<file path="src/rtl/hazard_pkg.sv">
// Shared encodings for the execute-stage hazard/forwarding logic of the RV32I pipeline.
package hazard_pkg;

  typedef logic [1:0] fwd_sel_t;

  localparam fwd_sel_t FWD_RF  = 2'b00;  // register-file read data (RD1E/RD2E)
  localparam fwd_sel_t FWD_WB  = 2'b01;  // writeback result (WD3)
  localparam fwd_sel_t FWD_MEM = 2'b10;  // ALUResultM

  localparam logic [1:0] RESULTSRC_LOAD = 2'b01;

endpackage

</file>
<file path="src/rtl/fwd_sel.sv">
// Forward select for one execute-stage source operand; the youngest producer wins.
module fwd_sel
  import hazard_pkg::*;
#(
  parameter int REG_ADDR_W = 5
) (
  input  logic [REG_ADDR_W-1:0] RsE,
  input  logic [REG_ADDR_W-1:0] RdM,
  input  logic                  RegWriteM,
  input  logic                  LoadM,
  input  logic [REG_ADDR_W-1:0] RdW,
  input  logic                  RegWriteW,
  output fwd_sel_t              Fwd
);

  // NOTE: assigning a default before any branch keeps this combinational;
  // a path that leaves Fwd unassigned would infer a latch.
  always_comb begin
    Fwd = FWD_RF;
    // A load in M has no data yet; its value is picked up from W next cycle.
    if (RegWriteM && !LoadM && (RdM != '0) && (RdM == RsE)) begin
      Fwd = FWD_MEM;
    end else if (RegWriteW && (RdW != '0) && (RdW == RsE)) begin
      Fwd = FWD_WB;
    end
  end

endmodule

</file>
<file path="src/rtl/hazard_unit.sv">
// Hazard unit: forwarding selects plus stall/flush control for load-use,
// taken branches and data-memory wait states.
module hazard_unit
  import hazard_pkg::*;
#(
  parameter int REG_ADDR_W  = 5,
  parameter int RESULTSRC_W = 2
) (
  input  logic                   clk,
  input  logic                   rst,
  input  logic [REG_ADDR_W-1:0]  Rs1D,
  input  logic [REG_ADDR_W-1:0]  Rs2D,
  input  logic [REG_ADDR_W-1:0]  RdD,
  input  logic                   RegWriteD,
  input  logic [RESULTSRC_W-1:0] ResultSrcD,
  input  logic                   PCSrcE,
  input  logic                   MemReadyM,
  output fwd_sel_t               ForwardAE,
  output fwd_sel_t               ForwardBE,
  output logic                   StallF,
  output logic                   StallD,
  output logic                   StallE,
  output logic                   StallM,
  output logic                   FlushD,
  output logic                   FlushE,
  output logic                   FlushW
);

  logic [REG_ADDR_W-1:0] r_rs1_e, r_rs2_e, r_rd_e, r_rd_m, r_rd_w;
  logic                  r_reg_write_e, r_load_e;
  logic                  r_reg_write_m, r_load_m;
  logic                  r_reg_write_w;

  logic     w_mem_stall;
  logic     w_load_use;
  logic     w_flush_e;
  logic     w_load_d;
  fwd_sel_t w_fwd_a, w_fwd_b;

  assign w_mem_stall = r_load_m & ~MemReadyM;
  assign w_load_use  = r_load_e & r_reg_write_e & (r_rd_e != '0) &
                       ((r_rd_e == Rs1D) | (r_rd_e == Rs2D));
  assign w_flush_e   = w_load_use | PCSrcE;
  assign w_load_d    = (ResultSrcD == RESULTSRC_W'(RESULTSRC_LOAD));

  // NOTE: sequential state uses non-blocking assignments so every stage
  // shifts on the old value of its neighbour; reset is sampled on the clock edge.
  always_ff @(posedge clk) begin
    if (!rst) begin
      r_rs1_e       <= '0;
      r_rs2_e       <= '0;
      r_rd_e        <= '0;
      r_reg_write_e <= 1'b0;
      r_load_e      <= 1'b0;
      r_rd_m        <= '0;
      r_reg_write_m <= 1'b0;
      r_load_m      <= 1'b0;
      r_rd_w        <= '0;
      r_reg_write_w <= 1'b0;
    end else if (w_mem_stall) begin
      // E and M freeze behind the waiting load; W receives a bubble.
      r_rd_w        <= '0;
      r_reg_write_w <= 1'b0;
    end else begin
      r_rd_w        <= r_rd_m;
      r_reg_write_w <= r_reg_write_m;
      r_rd_m        <= r_rd_e;
      r_reg_write_m <= r_reg_write_e;
      r_load_m      <= r_load_e;
      if (w_flush_e) begin
        r_rs1_e       <= '0;
        r_rs2_e       <= '0;
        r_rd_e        <= '0;
        r_reg_write_e <= 1'b0;
        r_load_e      <= 1'b0;
      end else begin
        r_rs1_e       <= Rs1D;
        r_rs2_e       <= Rs2D;
        r_rd_e        <= RdD;
        r_reg_write_e <= RegWriteD;
        r_load_e      <= w_load_d;
      end
    end
  end

  fwd_sel #(.REG_ADDR_W(REG_ADDR_W)) u_fwd_a (
    .RsE(r_rs1_e), .RdM(r_rd_m), .RegWriteM(r_reg_write_m), .LoadM(r_load_m),
    .RdW(r_rd_w), .RegWriteW(r_reg_write_w), .Fwd(w_fwd_a)
  );

  fwd_sel #(.REG_ADDR_W(REG_ADDR_W)) u_fwd_b (
    .RsE(r_rs2_e), .RdM(r_rd_m), .RegWriteM(r_reg_write_m), .LoadM(r_load_m),
    .RdW(r_rd_w), .RegWriteW(r_reg_write_w), .Fwd(w_fwd_b)
  );

  always_comb begin
    ForwardAE = w_fwd_a;
    ForwardBE = w_fwd_b;
    StallF    = 1'b0;
    StallD    = 1'b0;
    StallE    = 1'b0;
    StallM    = 1'b0;
    FlushD    = 1'b0;
    FlushE    = 1'b0;
    FlushW    = 1'b0;
    if (!rst) begin
      ForwardAE = FWD_RF;
      ForwardBE = FWD_RF;
      FlushD    = 1'b1;
      FlushE    = 1'b1;
      FlushW    = 1'b1;
    end else if (w_mem_stall) begin
      StallF = 1'b1;
      StallD = 1'b1;
      StallE = 1'b1;
      StallM = 1'b1;
      FlushW = 1'b1;
    end else begin
      // A taken branch overrides load-use so the PC loads the target.
      StallF = w_load_use & ~PCSrcE;
      StallD = w_load_use & ~PCSrcE;
      FlushD = PCSrcE;
      FlushE = w_flush_e;
    end
  end

  a_no_fwd_11 : assert property (@(posedge clk) disable iff (!rst)
    (ForwardAE != 2'b11) && (ForwardBE != 2'b11));

endmodule

</file>
<file path="config.mk">
export PLATFORM = ihp-sg13g2
export DESIGN_NAME = hazard_unit
export DESIGN_NICKNAME = d
export VERILOG_FILES = /design/src/rtl/hazard_pkg.sv /design/src/rtl/fwd_sel.sv /design/src/rtl/hazard_unit.sv
export SDC_FILE = /design/constraint.sdc
export NUM_CORES = 1
export LEC_CHECK = 0
export BUFFER_PORTS_ARGS = -buffer_cell sg13g2_buf_4
export CORE_ASPECT_RATIO = 1.5
export CORE_MARGIN = 20
export CORE_UTILIZATION = 43
export CTS_CLUSTER_DIAMETER = 60
export DETAILED_ROUTE_END_ITERATION = 10
export PLACE_DENSITY = 0.71
export SKIP_CTS_REPAIR_TIMING = 1
export SLEW_MARGIN = 20
export SYNTH_ARGS = -nofsm -noshare
export SYNTH_HDL_FRONTEND = slang
export SYNTH_SLANG_ARGS = --single-unit
</file>
<file path="constraint.sdc">
create_clock -name clk -period 1 [get_ports clk]
set_input_delay 0.05 -clock clk [delete_from_list [all_inputs] [get_ports clk]]
set_output_delay 0.05 -clock clk [all_outputs]
set_load 0.005 [all_outputs]
</file>
==> results.tsv, run 1 <==
metric	value	unit
die area	17800	µm²
DR vias/cell	5.94	
Worst Path Required	0.95	ns
Max IR drop VDD	0.00535	V
Tot Pwr	2.90	mW
Metal2 WL	4.87	mm
Setup crit end kind	output pin	
Final setup viols	23	
most common cell after layout, fill and taps aside	buf_1	
first-pass GRT wire length	12.2	mm
Yosys warnings	1	
Yosys reg bits	30	
DR iter-0 viols	145	
Initial Utilization	44.8	%
max-fanout violation count	0	
num rows	29	
CP Max Fanout	5	
H-tree depth	3	
Worst Path Arrival	1.20	ns
root buf cell	buf_4	
nature of the critical path startpoint	register	
utilization after layout	60.9	%
CTS clock-pin slew for the worst setup and hold paths	0.04	ns
most frequent cells in the layout	buf_1 (46), buf_4 (41), tiehi (30)	
RePlAce Congestion	0.538	
status	complete, but fails checks	
die height	154	µm
Routed WL	8.25	mm
failing checks	setup timing	
routed vias	2051	
top routing layer used	Metal4	
predominant post-synthesis flop cell	dfrbpq_1	
Tmin final	1.25	ns
worst hold path class	input pin to register	
Inserted Clock Buffers	9	
leakage	226	nW
DIE WIDTH	116	µm
synthesized cell area	3700	µm²
tap cells	0	
PD cells	576	nW/µm²
Worst Setup Slack, final	-0.245	ns
Buffers on Ports	32	
max-cap violations	0	
# nets final	367	
actual slew at the worst max-slew pin	0.165	ns
Max Fclk	803	MHz
Syn Area/Cell	16.3	µm²
post-route antenna net violation count	0	
share of post-route cells with drive strength above 1	24.9	%
drt wl/cell	23.9	µm
IO Pins	33	
grt total ovfl	0	
DP Worst Slack	-0.0576	ns
Hold Vio Cnt, Final	0	
clk_skew	0.00513	ns
clock buffer depth	2	
TritonRoute pass-1 iters	4	
fillcell total	484	
WHS	0.0702	ns
Skew-Pair Late Insertion Delay	0.22	ns
post-placement cell count	321	
Total Routing Usage GR	6.26	%
area taken by flip-flops and latches	1490	µm²
Routed Metal3 length	3.10	mm
max_slew headroom	93.4	%
Residual DRC	0	
Area Growth Syn to Fin	35.9	%
largest net degree at the start of global routing	9	
Core Box Area	8260	µm²
Tcrit/Tclk final	125	%
Seq/Total Area, Yosys	39.7	%
critical path class	register to output pin	
diodes inserted	0	
WL Metal4	283	µm
Cells after Synth	227	
Synth cell types	25	
RSZ-0062 raised after global routing	yes	
Slew Viols, Final	0	
initial antenna violation count	0	
Detailed Place HPWL	6.52	mm
multi-input logic area	1990	µm²
# clock sinks	30	
vias in the first global route	1953	
fin cells	345	
CTS tree	done	
-- flip-flops by register name (all words and copies together), names as in the netlist --
| signal | cells |
|---|---|
| r_reg_write_e | 1 |
| r_load_m | 1 |
| r_rs2_e | 5 |
| r_load_e | 1 |
| r_reg_write_w | 1 |
| r_rs1_e | 5 |
| r_rd_m | 5 |
| r_rd_e | 5 |
| r_reg_write_m | 1 |
| r_rd_w | 5 |
-- through the flow --
| stage | area, µm² | setup TNS [ns] |
|---|---|---|
| after floorplan | 3910 | 0 |
| after global placement | 4640 | -0.155 |
| after detailed placement | 4640 | -0.583 |
| after CTS | 4780 | -2.66 |
| after global routing | 5030 | -3.04 |
| final | 5030 | -1.50 |
-- kinds of logic (layout without fill, tap and decap cells) --
kind of cell,count (synthesis),in the layout,share of synthesized area (%)
DFF,30,30,39.7
xor gates and xnor gates,30,30,11.8
other,1,30,0.196
and+or+nand+nor,86,86,25.3
AOI/OAI and AO/OA,47,47,15.3
buffers and inverters,33,122,7.70
-- cell usage after synthesis, types with 4 or more instances --
cell	count	area share, %
o21ai_1	4	0.98
a221oi_1	17	6.7
xnor2_1	10	3.9
dfrbpq_1	30	40
and4_1	17	6.7
buf_2	9	2.2
nand4_1	17	5.0
nor3_1	4	0.98
nand2b_1	21	5.1
nand3_1	5	1.2
xor2_1	20	7.8
a22oi_1	24	7.0
inv_1	11	1.6
buf_1	10	2.0
and2_1	10	2.5
-- power breakdown --
part | switching (mW) | total (mW) | internal (mW)
sequential | 0.0541 | 1.78 | 1.72
clock | 0.277 | 0.611 | 0.334
combinational | 0.249 | 0.508 | 0.259
-- routing by layer --
layer	GRT usage, %	vias to the layer above
Metal1	-	1084
Metal2	17.8	899
Metal3	8.55	68
Metal5	0	-
Metal4	0	0
-- critical path: stages, from the launching register on --
cell	delay (ns)
dfrbpq_2	0.21
or4_1	0.21
o21ai_1	0.16
buf_2	0.13
nand2b_1	0.08
o21ai_1	0.09
buf_4	0.09
-- worst paths after layout --
check | from | end | slack (ns) | cells past startpoint
hold reg to reg | r_rd_m[2] | r_rd_w[2] | 0.29 | 1
setup / recovery | r_rd_e[2] | StallD | -0.25 | 6
hold / removal | RdD[1] | r_rd_e[1] | 0.07 | 4
setup reg to reg | r_rd_e[1] | r_rs1_e[3] | -0.06 | 7
-- final cells by class --
| cell class | count | share of cell area (%) |
|---|---|---|
| repair buffers | 100 | 22.4 |
| inverters | 11 | 1.30 |
| clock buffers | 9 | 2.60 |
| multi-input cells | 163 | 39.5 |
| tie cells | 30 | 4.33 |
| flip-flops and latches | 30 | 29.6 |
| clock inverters | 2 | 0.216 |
(Power assumes the default switching activity.)
==> inputs of run 2 (changes only) <==
- CELL_PAD_IN_SITES_DETAIL_PLACEMENT: unset -> 1
- CELL_PAD_IN_SITES_GLOBAL_PLACEMENT: unset -> 1
- CTS_BUF_LIST: unset -> sg13g2_buf_4 sg13g2_buf_8
- PLACE_DENSITY: 0.71 -> 0.85
- TNS_END_PERCENT: unset -> 50
==> run 2 against run 1 <==
  * The flow still finishes with violations (setup timing)
  * Critical path depth fell by 1
  * First-iteration DRC count rose by 56%
  * Utilization rose by 1.9 points
  * Fmax fell by 1.8%
  * Flip-flop and latch count did not move
  * Power rose by 2.6%
  * Global-route usage rose by 1.0 points
  * Worst hold slack got worse by 0.0028 ns
  * Largest power group unchanged
  * Clock skew rose by 0.0038 ns
  * Count of clock-buffer cells in the layout did not move
==> results.tsv, run 2 (synthesis gave the netlist of run 1 again) <==
metric	value	unit	change
CP max stage delay	0.22	ns	was 0.21 ns
worst hold path class	input pin to register		unchanged
Max Fclk	789	MHz	was 803 MHz
WHS Path Cells	4		unchanged
Buffers on Ports	32		unchanged
post-route antenna net violation count	0		unchanged
num rows	29		unchanged
PD cells	573	nW/µm²	was 576 nW/µm²
CTS tree	done		unchanged
Detailed Place HPWL	7.22	mm	was 6.52 mm
DR vias/cell	6.54		was 5.94
RSZ-0062 raised after global routing	yes		unchanged
Tmin final	1.27	ns	was 1.25 ns
DR iter-0 viols	226		was 145
H-tree depth	3		unchanged
setup total negative slack	-2.61	ns	was -1.50 ns
RePlAce Congestion	0.506		was 0.538
diodes inserted	0		unchanged
initial antenna violation count	0		unchanged
nature of the critical path startpoint	register		unchanged
crit path launch	r_rd_e[3]		was r_rd_e[2]
Slew Viols, Final	0		unchanged
Initial Utilization	44.8	%	unchanged
CP Cell Sequence	xor2_1, nor3_2, a22oi_1, o21ai_1, buf_4		was or4_1, o21ai_1, buf_2, nand2b_1, o21ai_1, buf_4
critical path class	register to output pin		unchanged
fillcell total	564		was 484
root buf cell	buf_4		unchanged
routed vias	2302		was 2,051
Total Routing Usage GR	7.27	%	was 6.26%
R2R depth	5		was 7
max_slew headroom	92.4	%	was 93.4%
Slowest cell on crit path	dfrbpq_2		unchanged
drt wl/cell	30.5	µm	was 23.9 µm
actual slew at the worst max-slew pin	0.191	ns	was 0.165 ns
max-fanout violation count	0		unchanged
Core Box Area	8260	µm²	unchanged
Inserted Clock Buffers	9		unchanged
share of post-route cells with drive strength above 1	28.1	%	was 24.9%
launch point of the worst hold path	RdD[0]		was RdD[1]
# nets final	374		was 367
Hold Vio Cnt, Final	0		unchanged
Worst Setup Slack, final	-0.267	ns	was -0.245 ns
leakage	190	nW	was 226 nW
CTS clock-pin slew for the worst setup and hold paths	0.04	ns	about the same
Hold EP	r_rd_e[0]		was r_rd_e[1]
CP Max Fanout	5		unchanged
die area	17800	µm²	unchanged
Worst Path Required	0.95	ns	about the same
max-cap violations	0		unchanged
Routed Metal3 length	3.54	mm	was 3.10 mm
WHS	0.0674	ns	was 0.0702 ns
Tcrit/Tclk final	127	%	was 125%
IO Pins	33		unchanged
Routed WL	10.7	mm	was 8.25 mm
Setup crit end kind	output pin		unchanged
# clock sinks	30		unchanged
Final setup viols	24		was 23
Residual DRC	0		unchanged
most common cell after layout, fill and taps aside	buf_1		unchanged
status	complete, but fails checks		unchanged
Area Growth Syn to Fin	40.0	%	was 35.9%
grt total ovfl	0		unchanged
worst flop-to-flop path endpoint	r_rd_e[2]		was r_rs1_e[3]
WL Metal4	607	µm	was 283 µm
DIE WIDTH	116	µm	unchanged
Critical R2R Launch	r_rd_e[3]		was r_rd_e[1]
vias in the first global route	2076		was 1,953
failing checks	setup timing		unchanged
Reg2Reg Setup Slack	-0.10	ns	was -0.06 ns
TritonRoute pass-1 iters	5		was 4
clk_skew	0.00893	ns	was 0.00513 ns
die height	154	µm	unchanged
most frequent cells in the layout	buf_1 (43), buf_4 (39), tiehi (30)		was buf_1 (46), buf_4 (41), tiehi (30)
first-pass GRT wire length	14.2	mm	was 12.2 mm
largest net degree at the start of global routing	9		unchanged
clock buffer depth	2		unchanged
Max IR drop VDD	0.00722	V	was 0.00535 V
tap cells	0		unchanged
Metal2 WL	6.59	mm	was 4.87 mm
DP Worst Slack	-0.0778	ns	was -0.0576 ns
Worst Path Arrival	1.22	ns	was 1.20 ns
Skew-Pair Late Insertion Delay	0.23	ns	was 0.22 ns
run 2: per-stage QoR:
| stage | instance area (µm²) | utilization, % | power (mW) | cells |
|---|---|---|---|---|
| 6_report | 5180 | 62.7 | 2.97 | 352 |
| 5_1_grt | 5180 | 62.7 | 3.09 | 352 |
| 4_1_cts | 4830 | 58.4 | 2.87 | 335 |
| 3_5_place_dp | 4690 | 56.7 | 2.25 | 324 |
| 3_3_place_gp | 4690 | 56.7 | 2.23 | 324 |
| 2_1_floorplan | 3910 | - | 2.05 | 256 |
run 2: worst max-delay path: cells and delay by family (launching register included):
kind | cells | cell delay [ns]
DFF | 1 | 0.22
and+or+nand+nor | 1 | 0.20
AOI/OAI and AO/OA | 2 | 0.32
xor gates and xnor gates | 1 | 0.12
buffers and inverters | 1 | 0.13
run 2: per-layer routing:
metal   vias to the layer above  global-route usage (%)  part of all wire [%]
Metal3                      105                    8.80                    33
Metal5                        -                       0                     0
Metal4                        0                   0.405                   5.7
Metal1                     1100                       -                     -
Metal2                     1097                    21.8                    61
run 2: report_power, final:
group	switching (mW)	internal, mW
Combinational	0.281	0.262
Sequential	0.0615	1.72
Clock	0.308	0.335
run 2: cell type report:
class	count	area (µm²)	area share, %
clock buffers	9	131	2.52
clock inverters	2	10.9	0.210
inverters	11	61.7	1.19
multi-input cells	163	1990	38.3
flip-flops and latches	30	1500	28.8
tie cells	30	218	4.20
repair buffers	107	1280	24.7
run 2: how the worst max path moves through the flow:
stage          cells after the start         end
2_1_floorplan                      6      StallF
3_3_place_gp                       6  r_rs1_e[0]
3_5_place_dp                       6  r_rs1_e[0]
4_1_cts                            5      StallD
5_1_grt                            5      StallF
6_report                           5      StallD
==> inputs of run 3 (changes only) <==
- BUFFER_PORTS_ARGS: -buffer_cell sg13g2_buf_4 -> -buffer_cell sg13g2_buf_2
- SLEW_MARGIN: 20 -> 15
==> run 3 against run 2 <==
  * The flow still finishes with violations (setup timing)
  * Via count fell by 1.8%
  * Global-route usage barely moved
  * Non-clock buffer count fell by 7
  * Combinational power fell by 6.1%
  * Sequential share of layout area rose by 1.2 points
  * Routed wire length fell by 5.8%
  * Cell count fell by 2.0%
  * Worst hold slack improved by 0.0019 ns
  * Power fell by 1.5%
  * Fmax rose by 2.9%
  * Flip-flop and latch count did not move
  * Register-to-register slack barely moved
  * Highest routed layer is now Metal5
==> results.tsv, run 3 (synthesis gave the netlist of run 1 again) <==
metric	value	unit	change
status	complete, but fails checks		unchanged
failing checks	setup timing		unchanged
DP Worst Slack	-0.0667	ns	was -0.0778 ns
IO Pins	33		unchanged
CTS clock-pin slew for the worst setup and hold paths	0.04	ns	about the same
Metal2 WL	6.21	mm	was 6.59 mm
Skew-Pair Late Insertion Delay	0.23	ns	about the same
clk_skew	0.00746	ns	was 0.00893 ns
Tcrit/Tclk final	123	%	was 127%
Max IR drop VDD	0.00600	V	was 0.00722 V
most frequent cells in the layout	buf_2 (43), buf_1 (39), tiehi (30)		was buf_1 (43), buf_4 (39), tiehi (30)
max-fanout violation count	0		unchanged
post-route antenna net violation count	0		unchanged
Routed Metal3 length	3.29	mm	was 3.54 mm
Buffers on Ports	32		unchanged
CP Cell Sequence	or4_1, o21ai_1, buf_2, nand2b_1, o21ai_1, buf_2		was xor2_1, nor3_2, a22oi_1, o21ai_1, buf_4
leakage	198	nW	was 190 nW
CTS tree	done		unchanged
actual slew at the worst max-slew pin	0.190	ns	was 0.191 ns
PD cells	591	nW/µm²	was 573 nW/µm²
root buf cell	buf_4		unchanged
Tot Pwr	2.93	mW	was 2.97 mW
DR vias/cell	6.55		was 6.54
nature of the critical path startpoint	register		unchanged
Setup crit end kind	output pin		unchanged
worst hold path class	input pin to register		unchanged
Detailed Place HPWL	7.45	mm	was 7.22 mm
Slowest cell on crit path	dfrbpq_2		unchanged
drt wl/cell	29.3	µm	was 30.5 µm
vias in the first global route	2051		was 2,076
Slew Viols, Final	0		unchanged
Hold Vio Cnt, Final	0		unchanged
Max Fclk	812	MHz	was 789 MHz
# nets final	367		was 374
Residual DRC	0		unchanged
WHS	0.0693	ns	was 0.0674 ns
# clock sinks	30		unchanged
initial antenna violation count	0		unchanged
WL Metal4	596	µm	was 607 µm
Total Routing Usage GR	7.29	%	was 7.27%
grt total ovfl	0		unchanged
max-cap violations	0		unchanged
DR iter-0 viols	176		was 226
DIE WIDTH	116	µm	unchanged
largest net degree at the start of global routing	9		unchanged
Final setup viols	24		unchanged
fillcell total	587		was 564
Worst Path Arrival	1.18	ns	was 1.22 ns
Core Box Area	8260	µm²	unchanged
Initial Utilization	44.8	%	unchanged
Worst Setup Slack, final	-0.232	ns	was -0.267 ns
Area Growth Syn to Fin	34.0	%	was 40.0%
critical path class	register to output pin		unchanged
first-pass GRT wire length	14.3	mm	was 14.2 mm
Worst Path Required	0.95	ns	about the same
clock buffer depth	2		unchanged
die area	17800	µm²	unchanged
setup total negative slack	-2.31	ns	was -2.61 ns
num rows	29		unchanged
TritonRoute pass-1 iters	4		was 5
max_slew headroom	92.4	%	about the same
most common cell after layout, fill and taps aside	buf_2		was buf_1
tap cells	0		unchanged
Routed WL	10.1	mm	was 10.7 mm
diodes inserted	0		unchanged
routed vias	2260		was 2,302
Tmin final	1.23	ns	was 1.27 ns
RSZ-0062 raised after global routing	yes		unchanged
Inserted Clock Buffers	9		unchanged
CP max stage delay	0.22	ns	about the same
share of post-route cells with drive strength above 1	27.5	%	was 28.1%
CP Max Fanout	5		unchanged
H-tree depth	3		unchanged
RePlAce Congestion	0.519		was 0.506
die height	154	µm	unchanged
run 3: worst max-delay path, delay by kind of cell (launching register included):
kind / cells / cell delay (ns)
DFF: 1 / 0.22
buffers and inverters: 2 / 0.22
AOI/OAI and AO/OA: 2 / 0.21
and+or+nand+nor: 2 / 0.30
run 3: power breakdown:
group / internal (mW) / switching, mW / total (mW)
logic: 0.244 / 0.266 / 0.510
registers: 1.72 / 0.0634 / 1.79
clock network: 0.334 / 0.298 / 0.632
total: 2.30 / 0.627 / 2.93
run 3: layer usage:
| metal | track usage [%] | up-vias | part of all wire [%] |
|---|---|---|---|
| Metal5 | 0 | - | 0.089 |
| Metal4 | 0 | 3 | 5.9 |
| Metal3 | 8.19 | 101 | 33 |
| Metal2 | 23.1 | 1067 | 61 |
| Metal1 | - | 1089 | - |
run 3: worst paths after layout:
| path | startpoint | end | slack (ns) | depth (start not counted) |
|---|---|---|---|---|
| worst min register to register | r_reg_write_m | r_reg_write_w | 0.30 | 1 |
| worst max-delay path | r_rd_e[1] | FlushE | -0.23 | 6 |
| worst max register to register | r_rd_e[1] | r_rs2_e[2] | -0.10 | 6 |
| worst min-delay path | RdD[0] | r_rd_e[0] | 0.07 | 4 |
run 3: cell type report:
class / instances / area (µm²) / share of cell area [%]
tie: 30 / 218 / 4.39
multi-input combinational: 163 / 2000 / 40.2
clock buffer: 9 / 131 / 2.63
inverter: 11 / 70.8 / 1.43
clock inverter: 2 / 10.9 / 0.220
sequential: 30 / 1490 / 30.0
timing repair buffer: 100 / 1040 / 21.0
run 3: metrics by stage:
stage,area [µm²],util (%),std cells
after floorplan,3910,-,256
after global placement,4510,54.6,319
after detailed placement,4510,54.6,319
after CTS,4650,56.3,330
after global routing,4960,60.0,345
final,4960,60.0,345
